--- src/rtl/regfile_pkg.sv ---
// regfile_pkg: widths, FSM encoding and requester ids shared
// by the register-file read arbiter and its round-robin core.
package regfile_pkg;

    localparam int DATA_W = 32;
    localparam int ADDR_W = 5;

    typedef enum logic {
        IDLE = 1'b0,
        READ = 1'b1
    } state_t;

    typedef enum logic {
        REQ_A = 1'b0,
        REQ_B = 1'b1
    } rid_t;

    function automatic rid_t other(input rid_t id);
        return (id == REQ_A) ? REQ_B : REQ_A;
    endfunction

endpackage

--- src/rtl/regfile_read_arbiter_rr_arb2.sv ---
// rr_arb2: combinational two-way round-robin grant.
// On a tie the requester that was not granted last wins.
module rr_arb2
    import regfile_pkg::*;
(
    input  logic [1:0] req,
    input  rid_t       last,
    input  logic       stall,
    output logic [1:0] gnt
);

    rid_t tie_win;

    assign tie_win = other(last);

    always_comb begin
        gnt = 2'b00;
        if (!stall) begin
            unique case (1'b1)
                (req == 2'b11): gnt = (tie_win == REQ_B) ? 2'b10 : 2'b01;
                (req == 2'b01): gnt = 2'b01;
                (req == 2'b10): gnt = 2'b10;
                default:        gnt = 2'b00;
            endcase
        end
    end

endmodule

--- src/rtl/regfile_read_arbiter.sv ---
// regfile_read_arbiter: shares the 32-to-1 register-file read mux
// between two requesters; one read per cycle, two-edge latency.
module regfile_read_arbiter
    import regfile_pkg::*;
(
    input  logic              Clk,
    input  logic              Rst,
    input  logic              Stall,
    input  logic              ReqA,
    input  logic [ADDR_W-1:0] ArdA,
    output logic              GntA,
    output logic              RvalidA,
    output logic [DATA_W-1:0] RdataA,
    input  logic              ReqB,
    input  logic [ADDR_W-1:0] ArdB,
    output logic              GntB,
    output logic              RvalidB,
    output logic [DATA_W-1:0] RdataB,
    output logic [ADDR_W-1:0] MuxArd,
    input  logic [DATA_W-1:0] MuxDout,
    output logic              Busy
);

    state_t            state;
    rid_t              last;
    rid_t              owner;
    rid_t              gid;
    logic [1:0]        req;
    logic [1:0]        gnt;
    logic              xfer;
    logic [ADDR_W-1:0] gaddr;

    assign req = {ReqB, ReqA};

    rr_arb2 u_arb (
        .req   (req),
        .last  (last),
        .stall (Stall),
        .gnt   (gnt)
    );

    assign GntA  = gnt[0];
    assign GntB  = gnt[1];
    assign xfer  = |(req & gnt);
    assign gid   = (req[1] & gnt[1]) ? REQ_B : REQ_A;
    assign gaddr = (gid == REQ_B) ? ArdB : ArdA;
    assign Busy  = (state == READ);

    // Capture uses the previous owner; a new grant may replace it
    // on the same edge, giving one read per cycle.
    always_ff @(posedge Clk) begin
        if (Rst) begin
            state   <= IDLE;
            last    <= REQ_B;
            owner   <= REQ_A;
            MuxArd  <= '0;
            RdataA  <= '0;
            RdataB  <= '0;
            RvalidA <= 1'b0;
            RvalidB <= 1'b0;
        end else if (Stall) begin
            RvalidA <= 1'b0;
            RvalidB <= 1'b0;
        end else begin
            RvalidA <= 1'b0;
            RvalidB <= 1'b0;
            if (state == READ) begin
                if (owner == REQ_B) begin
                    RdataB  <= MuxDout;
                    RvalidB <= 1'b1;
                end else begin
                    RdataA  <= MuxDout;
                    RvalidA <= 1'b1;
                end
            end
            if (xfer) begin
                MuxArd <= gaddr;
                owner  <= gid;
                last   <= gid;
                state  <= READ;
            end else begin
                state  <= IDLE;
            end
        end
    end

endmodule
--- config.mk ---
export PLATFORM = ihp-sg13g2
export DESIGN_NAME = regfile_read_arbiter
export DESIGN_NICKNAME = d
export VERILOG_FILES = /design/src/rtl/regfile_pkg.sv /design/src/rtl/regfile_read_arbiter_rr_arb2.sv /design/src/rtl/regfile_read_arbiter.sv
export SDC_FILE = /design/constraint.sdc
export NUM_CORES = 1
export LEC_CHECK = 0
export BUFFER_PORTS_ARGS = -buffer_cell sg13g2_buf_4
export CAP_MARGIN = 20
export CORE_MARGIN = 25
export CORE_UTILIZATION = 52
export DETAILED_ROUTE_END_ITERATION = 8
export PLACE_DENSITY_LB_ADDON = 0.25
export SLEW_MARGIN = 10
export SYNTH_ARGS = -nofsm -noshare
export SYNTH_HDL_FRONTEND = slang
export SYNTH_SLANG_ARGS = --single-unit
export TNS_END_PERCENT = 50
--- constraint.sdc ---
create_clock -name Clk -period 1.1 [get_ports Clk]
set_input_delay 0.11 -clock Clk [delete_from_list [all_inputs] [get_ports Clk]]
set_output_delay 0.11 -clock Clk [all_outputs]
set_load 0.05 [all_outputs]
==> impl_results.md, run 1 <==
- Vert. Die Dim: 161 um
- Total GRT Usage: 8.25%
- WL Metal2: 8860 um
- Unrepaired setup endpoints after global routing: no
- Post-CTS Setup Bufs: 0
- Outcome: complete, but fails checks
- Register area share after synthesis: 56.4%
- Syn Area/Cell: 18.2 sq um
- DRC violations left: 0
- Max-fanout violation count: 1
- Yosys warns: 1
- Fin. max-slew vios: 0
- Commonest non-fill, non-tap cells in the layout: buf_4, dfrbpq_1, tiehi
- # diodes: 0
- Required @ worst endpoint: 1.30 ns
- Vias in the first global route: 3,488
- Total Neg Setup Slack: 0 ns
- Core box area: 0.0121 sq mm
- CTS root buf: buf_4
- Buffers & Inverters on Critical Path: 2
- Power per cell area: 642 mW/mm^2
- Dpl ws: 0.0785 ns
- CP Capture Type: register
- Max incr delay on CP: 0.22 ns
- First-pass DRT Iterations: 4
- H-tree depth: 4
- Hold Crit Class: primary input to register
- Initial antenna violation count: 0
- Fin crit period: 1.03 ns
- CTS Sinks: 74
- Top Layer Used: Metal4
- DR vias/cell: 5.52
- Critical path class: register to register
- Cell family with most CP delay: buffers and inverters
- Final setup fails: 0
- Routability-driven placement congestion ratio: 0.540
- Final Hold Fails: 0
- Synth Register Bits: 74
- Clock Tree Buf Depth: 2
- Distinct cells, synth: 20
- Critical Path AT: 1.24 ns
- Via count: 3,446
- Achievable Freq: 968 MHz
- TritonCTS Buffers: 17
- Setup slack after layout: 0.0669 ns
- Slew margin rel.: 92.6%
- Die width: 161 um
- Max VDD drop: 12.3 mV
- Leading cell type in the layout, fill and taps excluded: buf_4
- I/O pin count: 121
- Pwr Total: 0.00621 W
- Max-Cap Viols: 0
- Tap Cells: 0
- Gr ovfl total: 0
- WL/cell: 25.0 um
- Skew final: 0.00332 ns
- Synth Instances: 353
- Pleak: 235 nW
- FP Rows: 29
- Area Overhead vs Synth: 50.5%
- DRT iter0 DRCs: 235
- Startpoint types: register
- HPWL after detailed placement: 12,200 um
- Metal3 routed WL: 6340 um
- Worst-path clk slew: 0.03 ns
- Initial Util: 53.1%
- Routed WL: 15,600 um
- Global-route wire length before repair: 24,200 um
- CP cell instances: nand2b_1, buf_2, buf_4, o21ai_1, a21oi_1
- Die area: 0.0260 sq mm
- Period utilisation layout: 93.9%
- Max stage delay cell, worst path: dfrbpq_1
- Slew at the pin with the worst max-slew slack: 0.186 ns
- Mapped Area: 0.00643 sq mm
- Buffers on Ports: 120
- Clock Latency Late Sink: 0.33 ns
- Failing checks: fanout limit
- CTS tree: built
- Metal4 Wirelength: 388 um
- Largest net degree at the start of global routing: 17
- Antenna-violating nets left: 0
- Layout cell share with drive strength beyond 1: 24.7%
- Critical path fanouts, max: 7
- Final-stage net count: 667
==> worst paths after layout <==
kind	start	endpoint	slack [ns]	cells after the start
setup / recovery	Busy	RdataA[18]	0.07	5
hold / removal	ArdB[2]	MuxArd[2]	0.03	3
setup reg to reg	Busy	RdataA[18]	0.07	5
hold reg to reg	MuxArd[4]	MuxArd[4]	0.29	2
==> cell type report <==
cell class              count  area, sq um
flip-flops and latches     74         3630
repair buffers            211         2810
fillers                   488         2430
multi-input cells         238         2260
tie cells                  74          537
clock buffers              17          392
clock inverters             6         32.7
inverters                   4         21.8
==> kinds of logic (layout without fill, tap and decap cells) <==
kind of cell | after synthesis | count (layout) | synth area share, %
buffers and inverters | 40 | 238 | 8.41
and+or+nand+nor | 128 | 128 | 19.1
DFF | 74 | 74 | 56.4
other | 1 | 74 | 0.113
AOI/OAI and AO/OA | 110 | 110 | 15.9
==> metal layers <==
layer / global-route usage [%] / up-vias
Metal5: 0 / -
Metal4: 0.139 / 0
Metal3: 11.7 / 84
Metal2: 22.4 / 1587
Metal1: - / 1775
==> power by group <==
group | internal [W] | switching (W)
registers | 0.00372 | 0.0000285
logic | 0.000303 | 0.000342
clock network | 0.00111 | 0.000708
total | 0.00513 | 0.00108
==> registers in the layout, indices dropped and copies added, names as in the netlist <==
signal   cells
RdataA      32
owner        1
last         1
Busy         1
RvalidB      1
RdataB      32
MuxArd       5
RvalidA      1
==> worst min-delay path: cells and delay by family <==
kind                   cells  cell delay [ns]
buffers and inverters      1             0.06
AND/OR/NAND/NOR            2             0.16
==> cells in the mapped netlist <==
library cell / number / share of area [%]
a21oi_1: 71 / 10
a221oi_1: 5 / 1.1
and2_1: 1 / 0.14
buf_1: 13 / 1.5
buf_2: 5 / 0.71
buf_4: 5 / 1.1
buf_8: 13 / 4.8
dfrbpq_1: 74 / 56
inv_1: 4 / 0.34
nand2_1: 36 / 4.1
nand2b_1: 2 / 0.28
nand3_1: 32 / 4.5
nand3b_1: 34 / 6.7
nor2_1: 3 / 0.34
nor2b_2: 2 / 0.40
nor3_1: 7 / 0.99
nor4_1: 5 / 0.85
o21ai_1: 34 / 4.8
or2_1: 6 / 0.85
tiehi: 1 / 0.11
==> metrics by stage <==
step	cells	instance area (sq um)	hold WS [ns]	util, %
finish	624	9670	0.0346	79.9
global placement	568	8710	0.279	71.9
global route	624	9670	0.0292	79.9
CTS	624	9670	0.0251	79.9
detailed placement	568	8710	0.284	71.9
floorplan	426	6960	0.219	-
==> repair_timing <==
item	in CTS	in global routing
hold buffers	33	0
resized for setup	0	1
endpoints found under the setup margin	0	1
endpoints found under the hold margin	67	0
Note: power is estimated with default switching activity, not from simulation.
==> run 2, diff against run 1 <==
==> constraint.sdc (replaced) <==
create_clock -name Clk -period 1.1 [get_ports Clk]
set_input_delay 0.165 -clock Clk [delete_from_list [all_inputs] [get_ports Clk]]
set_output_delay 0.165 -clock Clk [all_outputs]
set_load 0.05 [all_outputs]
==> run 2 against run 1 <==
The flow still finishes with violations (fanout limit). Via count is 4.1% lower. Fmax rose by 1.7%. Combinational power fell by 2%. Routed wire length decreased by 2.3%. Global-route usage fell by 0.33 points. Worst hold slack got worse by 0.022 ns. Critical path type is now register to primary output. Highest routed layer unchanged.
==> impl_results.md, run 2 (synthesized netlist as in run 1, its figures left out) <==
- Critical Path AT: 0.85 ns
- # fillers: 506
- # diodes: 0
- Antenna-violating nets left: 0
- Buffers on Ports: 120
- HPWL after detailed placement: 12,100 um
- CTS tree: built
- Startpoint types: register
- Unrepaired setup endpoints after global routing: no
- Max-fanout violation count: 1
- Die width: 161 um
- Largest net degree at the start of global routing: 17
- CP Capture Type: primary output
- Tap Cells: 0
- Core box area: 0.0121 sq mm
- WL/cell: 24.8 um
- CTS Sinks: 74
- Skew final: 0.00244 ns
- FF-to-FF setup slack: 0.10 ns
- Die area: 0.0260 sq mm
- Achievable Freq: 985 MHz
- Slew margin rel.: 92.4%
- Critical path fanouts, max: 6
- Power per cell area: 649 mW/mm^2
- Slew at the pin with the worst max-slew slack: 0.190 ns
- TritonCTS Buffers: 17
- Vias in the first global route: 3,333
- Via count: 3,304
- Gr ovfl total: 0
- Outcome: complete, but fails checks
- Crit path to: GntB
- Hold Crit Class: primary input to register
- DRC violations left: 0
- Leading cell type in the layout, fill and taps excluded: buf_4
- Vert. Die Dim: 161 um
- Fin util: 79.1%
- FF-to-FF Start: Busy
- Required @ worst endpoint: 0.94 ns
- Period utilisation layout: 92.3%
- Clock Tree Buf Depth: 2
- Fin crit period: 1.02 ns
- Fin. max-slew vios: 0
- H-tree depth: 4
- Max VDD drop: 8.02 mV
- Final-stage net count: 658
- Max-Cap Viols: 0
- CTS root buf: buf_4
- DRT iter0 DRCs: 184
- Clock Latency Late Sink: 0.33 ns
- Critical path class: register to primary output
- Area Overhead vs Synth: 48.9%
- Initial antenna violation count: 0
- First-pass DRT Iterations: 4
- FP Rows: 29
- Commonest non-fill, non-tap cells in the layout: buf_4, tiehi, dfrbpq_1
- Total GRT Usage: 7.92%
- Worst-path clk slew: 0.03 ns
- DR vias/cell: 5.37
- Final Hold Fails: 0
- Total Neg Setup Slack: 0 ns
- Routability-driven placement congestion ratio: 0.531
- Global-route wire length before repair: 22,900 um
- Final setup fails: 0
- Reg2reg path depth: 5
- Initial Util: 53.1%
- Worst reg2reg path endpoint: RdataA[19]
- I/O pin count: 121
- Top flop regs: RdataA x32, RdataB x32, MuxArd x5
- Pleak: 237 nW
- Layout cell share with drive strength beyond 1: 26.7%
- Routed WL: 15,200 um
- Failing checks: fanout limit
- Launch point of the critical path: last
-- run 2: cell types whose count changed in the layout (fill, tap and decap cells not counted), sizes merged --
cell / change
dlygate4sd3: -10
buf: +1
-- run 2: critical path, cell delays in order (launching register included) --
cell      delay [ns]
dfrbpq_2        0.20
nand2_2         0.07
nand2_2         0.08
inv_1           0.05
buf_4           0.12
-- run 2: what timing repair did --
| item | in CTS | in global routing |
|---|---|---|
| hold buffers | 6 | 17 |
| resized for setup | 1 | 6 |
| endpoints found under the setup margin | 1 | 18 |
| hold endpoints to repair | 6 | 21 |
| setup buffers | 0 | 1 |
| cloned | 0 | 0 |
-- run 2: report_power, final --
group	total [W]	switching, W	internal (W)
sequential	0.00375	0.0000280	0.00372
combinational	0.000632	0.000340	0.000293
clock	0.00183	0.000721	0.00111
total	0.00621	0.00109	0.00512
-- run 2: stage by stage --
stage          hold slack [ns]  area (sq um)  setup WS, ns  power (W)  std cells
2_1_floorplan            0.274          6960         0.150    0.00411        426
3_3_place_gp             0.282          8740         0.144    0.00434        568
3_5_place_dp             0.284          8740        0.0630    0.00435        568
4_1_cts                0.00131          9270       0.00863    0.00619        597
5_1_grt                0.00234          9570        0.0124    0.00642        615
6_report                0.0127          9570        0.0845    0.00621        615
-- run 2: worst min-delay path by stage --
| stage | start | to | slack [ns] | cells past startpoint |
|---|---|---|---|---|
| CTS | MuxDout[16] | RdataB[16] | 0.001 | 3 |
| global placement | MuxArd[3] | MuxArd[3] | 0.28 | 2 |
| detailed placement | MuxArd[3] | MuxArd[3] | 0.28 | 2 |
| global route | MuxDout[18] | RdataB[18] | 0.002 | 3 |
| floorplan | MuxDout[12] | RdataB[12] | 0.27 | 2 |
| finish | MuxDout[29] | RdataA[29] | 0.01 | 3 |
-- run 2: final cells by class --
type	instances	area (sq um)	area share (%)
multi-input combinational	238	2270	23.7
sequential	74	3630	37.9
tie	74	537	5.61
timing repair buffer	202	2690	28.1
inverter	4	21.8	0.227
clock inverter	6	32.7	0.341
clock buffer	17	392	4.09
-- run 2: per-layer routing --
layer	vias up	routed length, um	global-route usage [%]
Metal1	1757	-	-
Metal2	1488	8780	21.5
Metal3	59	6200	11.3
Metal4	0	250	0.0174
Metal5	-	0	0
==> run 3, diff against run 2 <==
- CORE_UTILIZATION: 52 -> 55
- MAX_ROUTING_LAYER: default -> Metal4
- clock period: 1.1 -> 1.32 ns (I/O delays scaled with it)
==> run 3 against run 2 <==
The run still ends with fanout limit unresolved. Combinational power decreased by 27%. Via count decreased by 2.6%. Worst setup slack better by 0.065 ns. Worst hold slack improved by 0.028 ns. Count of clock-buffer cells in the layout is the same. Non-clock buffer count decreased by 29. Die area is 3.8% lower. Final area fell by 5.7%. Utilization is 0.25 points higher.
==> impl_results.md, run 3 (synthesized netlist as in run 1, its figures left out) <==
- First-pass DRT Iterations: 6
- Top flop regs: RdataA x32, RdataB x32, MuxArd x5
- Clock Latency Late Sink: 0.33 ns
- Max-fanout violation count: 1
- Post-CTS Setup Bufs: 0
- Reg2reg path depth: 5
- Launch point of the critical path: last
- Critical path class: register to primary output
- Achievable Freq: 854 MHz
- # diodes: 0
- Leading cell type in the layout, fill and taps excluded: buf_4
- Outcome: complete, but fails checks
- WL Metal2: 8130 um
- CTS Sinks: 74
- Hold Crit Class: primary input to register
- Sw Share: 17.4%
- Pwr Total: 0.00510 W
- Vert. Die Dim: 158 um
- I/O pin count: 121
- Metal3 routed WL: 6530 um
- DRT iter0 DRCs: 191
- Critical path fanouts, max: 6
- Die width: 158 um
- Fin. max-slew vios: 0
- Via count: 3,217
- Max-Cap Viols: 0
- H-tree depth: 4
- Worst-path clk slew: 0.03 ns
- Placed Area: 0.00860 sq mm
- Placed Cells: 563
- P_int: 0.00422 W
- Initial Util: 56.5%
- TritonCTS Buffers: 17
- Total Neg Setup Slack: 0 ns
- Required @ worst endpoint: 1.12 ns
- Total GRT Usage: 11.6%
- Hold slack: 0.0407 ns
- Slew margin rel.: 88.2%
- Skew final: 0.00552 ns
- Gr ovfl total: 0
- DR vias/cell: 5.49
- Reg power frac: 61.2%
- WL/cell: 25.4 um
- CP Capture Type: primary output
- Final-stage net count: 629
- Commonest non-fill, non-tap cells in the layout: buf_4, dfrbpq_1, tiehi
- CTS root buf: buf_4
- Stages on worst setup path: 4
- Metal4 Wirelength: 198 um
- Cell family with most CP delay: simple AND/OR/NAND/NOR gates
- Hold Buf Count CTS: 0
- Final setup fails: 0
- Startpoint types: register
- Core box area: 0.0114 sq mm
- Fin crit period: 1.17 ns
- Comb pwr share: 9.0%
- Die area: 0.0250 sq mm
- Routed WL: 14,900 um
- Routability-driven placement congestion ratio: 0.643
- Max VDD drop: 7.43 mV
- FP Rows: 28
- Max incr delay on CP: 0.21 ns
- Period utilisation layout: 88.7%
- Area Overhead vs Synth: 40.4%
- Clock Tree Buf Depth: 2
- DRC violations left: 0
- Buffers on Ports: 120
- Post-CTS Resized: 0
- Tap Cells: 0
- Power per cell area: 565 mW/mm^2
- FF-to-FF Start: owner
- Crit path to: GntB
- Non-filler instance count after layout: 586
- Layout cell share with drive strength beyond 1: 24.6%
- Initial antenna violation count: 0
- Clock network fraction of design power: 29.8%
- Antenna-violating nets left: 0
- Largest net degree at the start of global routing: 17
- Slew at the pin with the worst max-slew slack: 0.295 ns
- Worst reg2reg path endpoint: RdataA[13]
- FF-to-FF setup slack: 0.19 ns
- Post-route cell area: 0.00903 sq mm
- Unrepaired setup endpoints after global routing: no
- Global-route wire length before repair: 22,700 um
- Pleak: 213 nW
- HPWL after detailed placement: 12,100 um
- Critical Path AT: 0.97 ns
- Net switching power: 0.000887 W
- Most frequent CP cell: nand2_1
- CTS tree: built
- Failing checks: fanout limit
- Buffers & Inverters on Critical Path: 2
- Final Hold Fails: 0
- Vias in the first global route: 3,339
- CP cell instances: nand2_1, nand2_1, inv_1, buf_4
- Max stage delay cell, worst path: dfrbpq_1
[run 3: power groups by stage]
stage | sequential, W | combinational [W] | clock (W)
2_1_floorplan | 0.00323 | 0.000193 | 0
3_5_place_dp | 0.00315 | 0.000453 | 0
4_1_cts | 0.00312 | 0.000456 | 0.00154
3_3_place_gp | 0.00315 | 0.000445 | 0
6_report | 0.00312 | 0.000459 | 0.00152
5_1_grt | 0.00313 | 0.000497 | 0.00165
[run 3: worst register-to-register path: stages, from the launching register on]
cell,delay [ns]
dfrbpq_1,0.27
buf_1,0.18
buf_1,0.17
buf_1,0.18
o21ai_1,0.11
a21oi_1,0.10
[run 3: worst min path at each step]
stage,slack [ns],to,start,depth (start not counted)
after CTS,0.03,RdataB[26],MuxDout[26],3
after floorplan,0.31,RdataB[12],MuxDout[12],2
after detailed placement,0.28,MuxArd[1],MuxArd[1],2
after global placement,0.28,MuxArd[1],MuxArd[1],2
after global routing,0.02,RdataB[13],MuxDout[13],3
final,0.04,MuxArd[1],Rst,2
[run 3: cell type report]
class,count,area (sq um)
Multi-Input combinational cell,238,2260
Timing Repair Buffer,173,2160
Inverter,4,21.8
Clock inverter,6,32.7
Clock buffer,17,392
Fill cell,485,2350
Tie cell,74,537
Sequential cell,74,3630
[run 3: per-stage QoR]
stage               setup WS [ns]  utilization, %
finish                      0.149            79.3
global route               0.0179            79.3
CTS                         0.150            79.3
detailed placement          0.207            75.6
global placement            0.255            75.6
floorplan                   0.329               -
[run 3: layer usage]
metal / share of wire [%] / vias up / track usage (%)
Metal1: - / 1704 / -
Metal2: 55 / 1457 / 21.6
Metal3: 44 / 56 / 12.7
Metal4: 1.3 / 0 / 0
Metal5: 0 / - / -
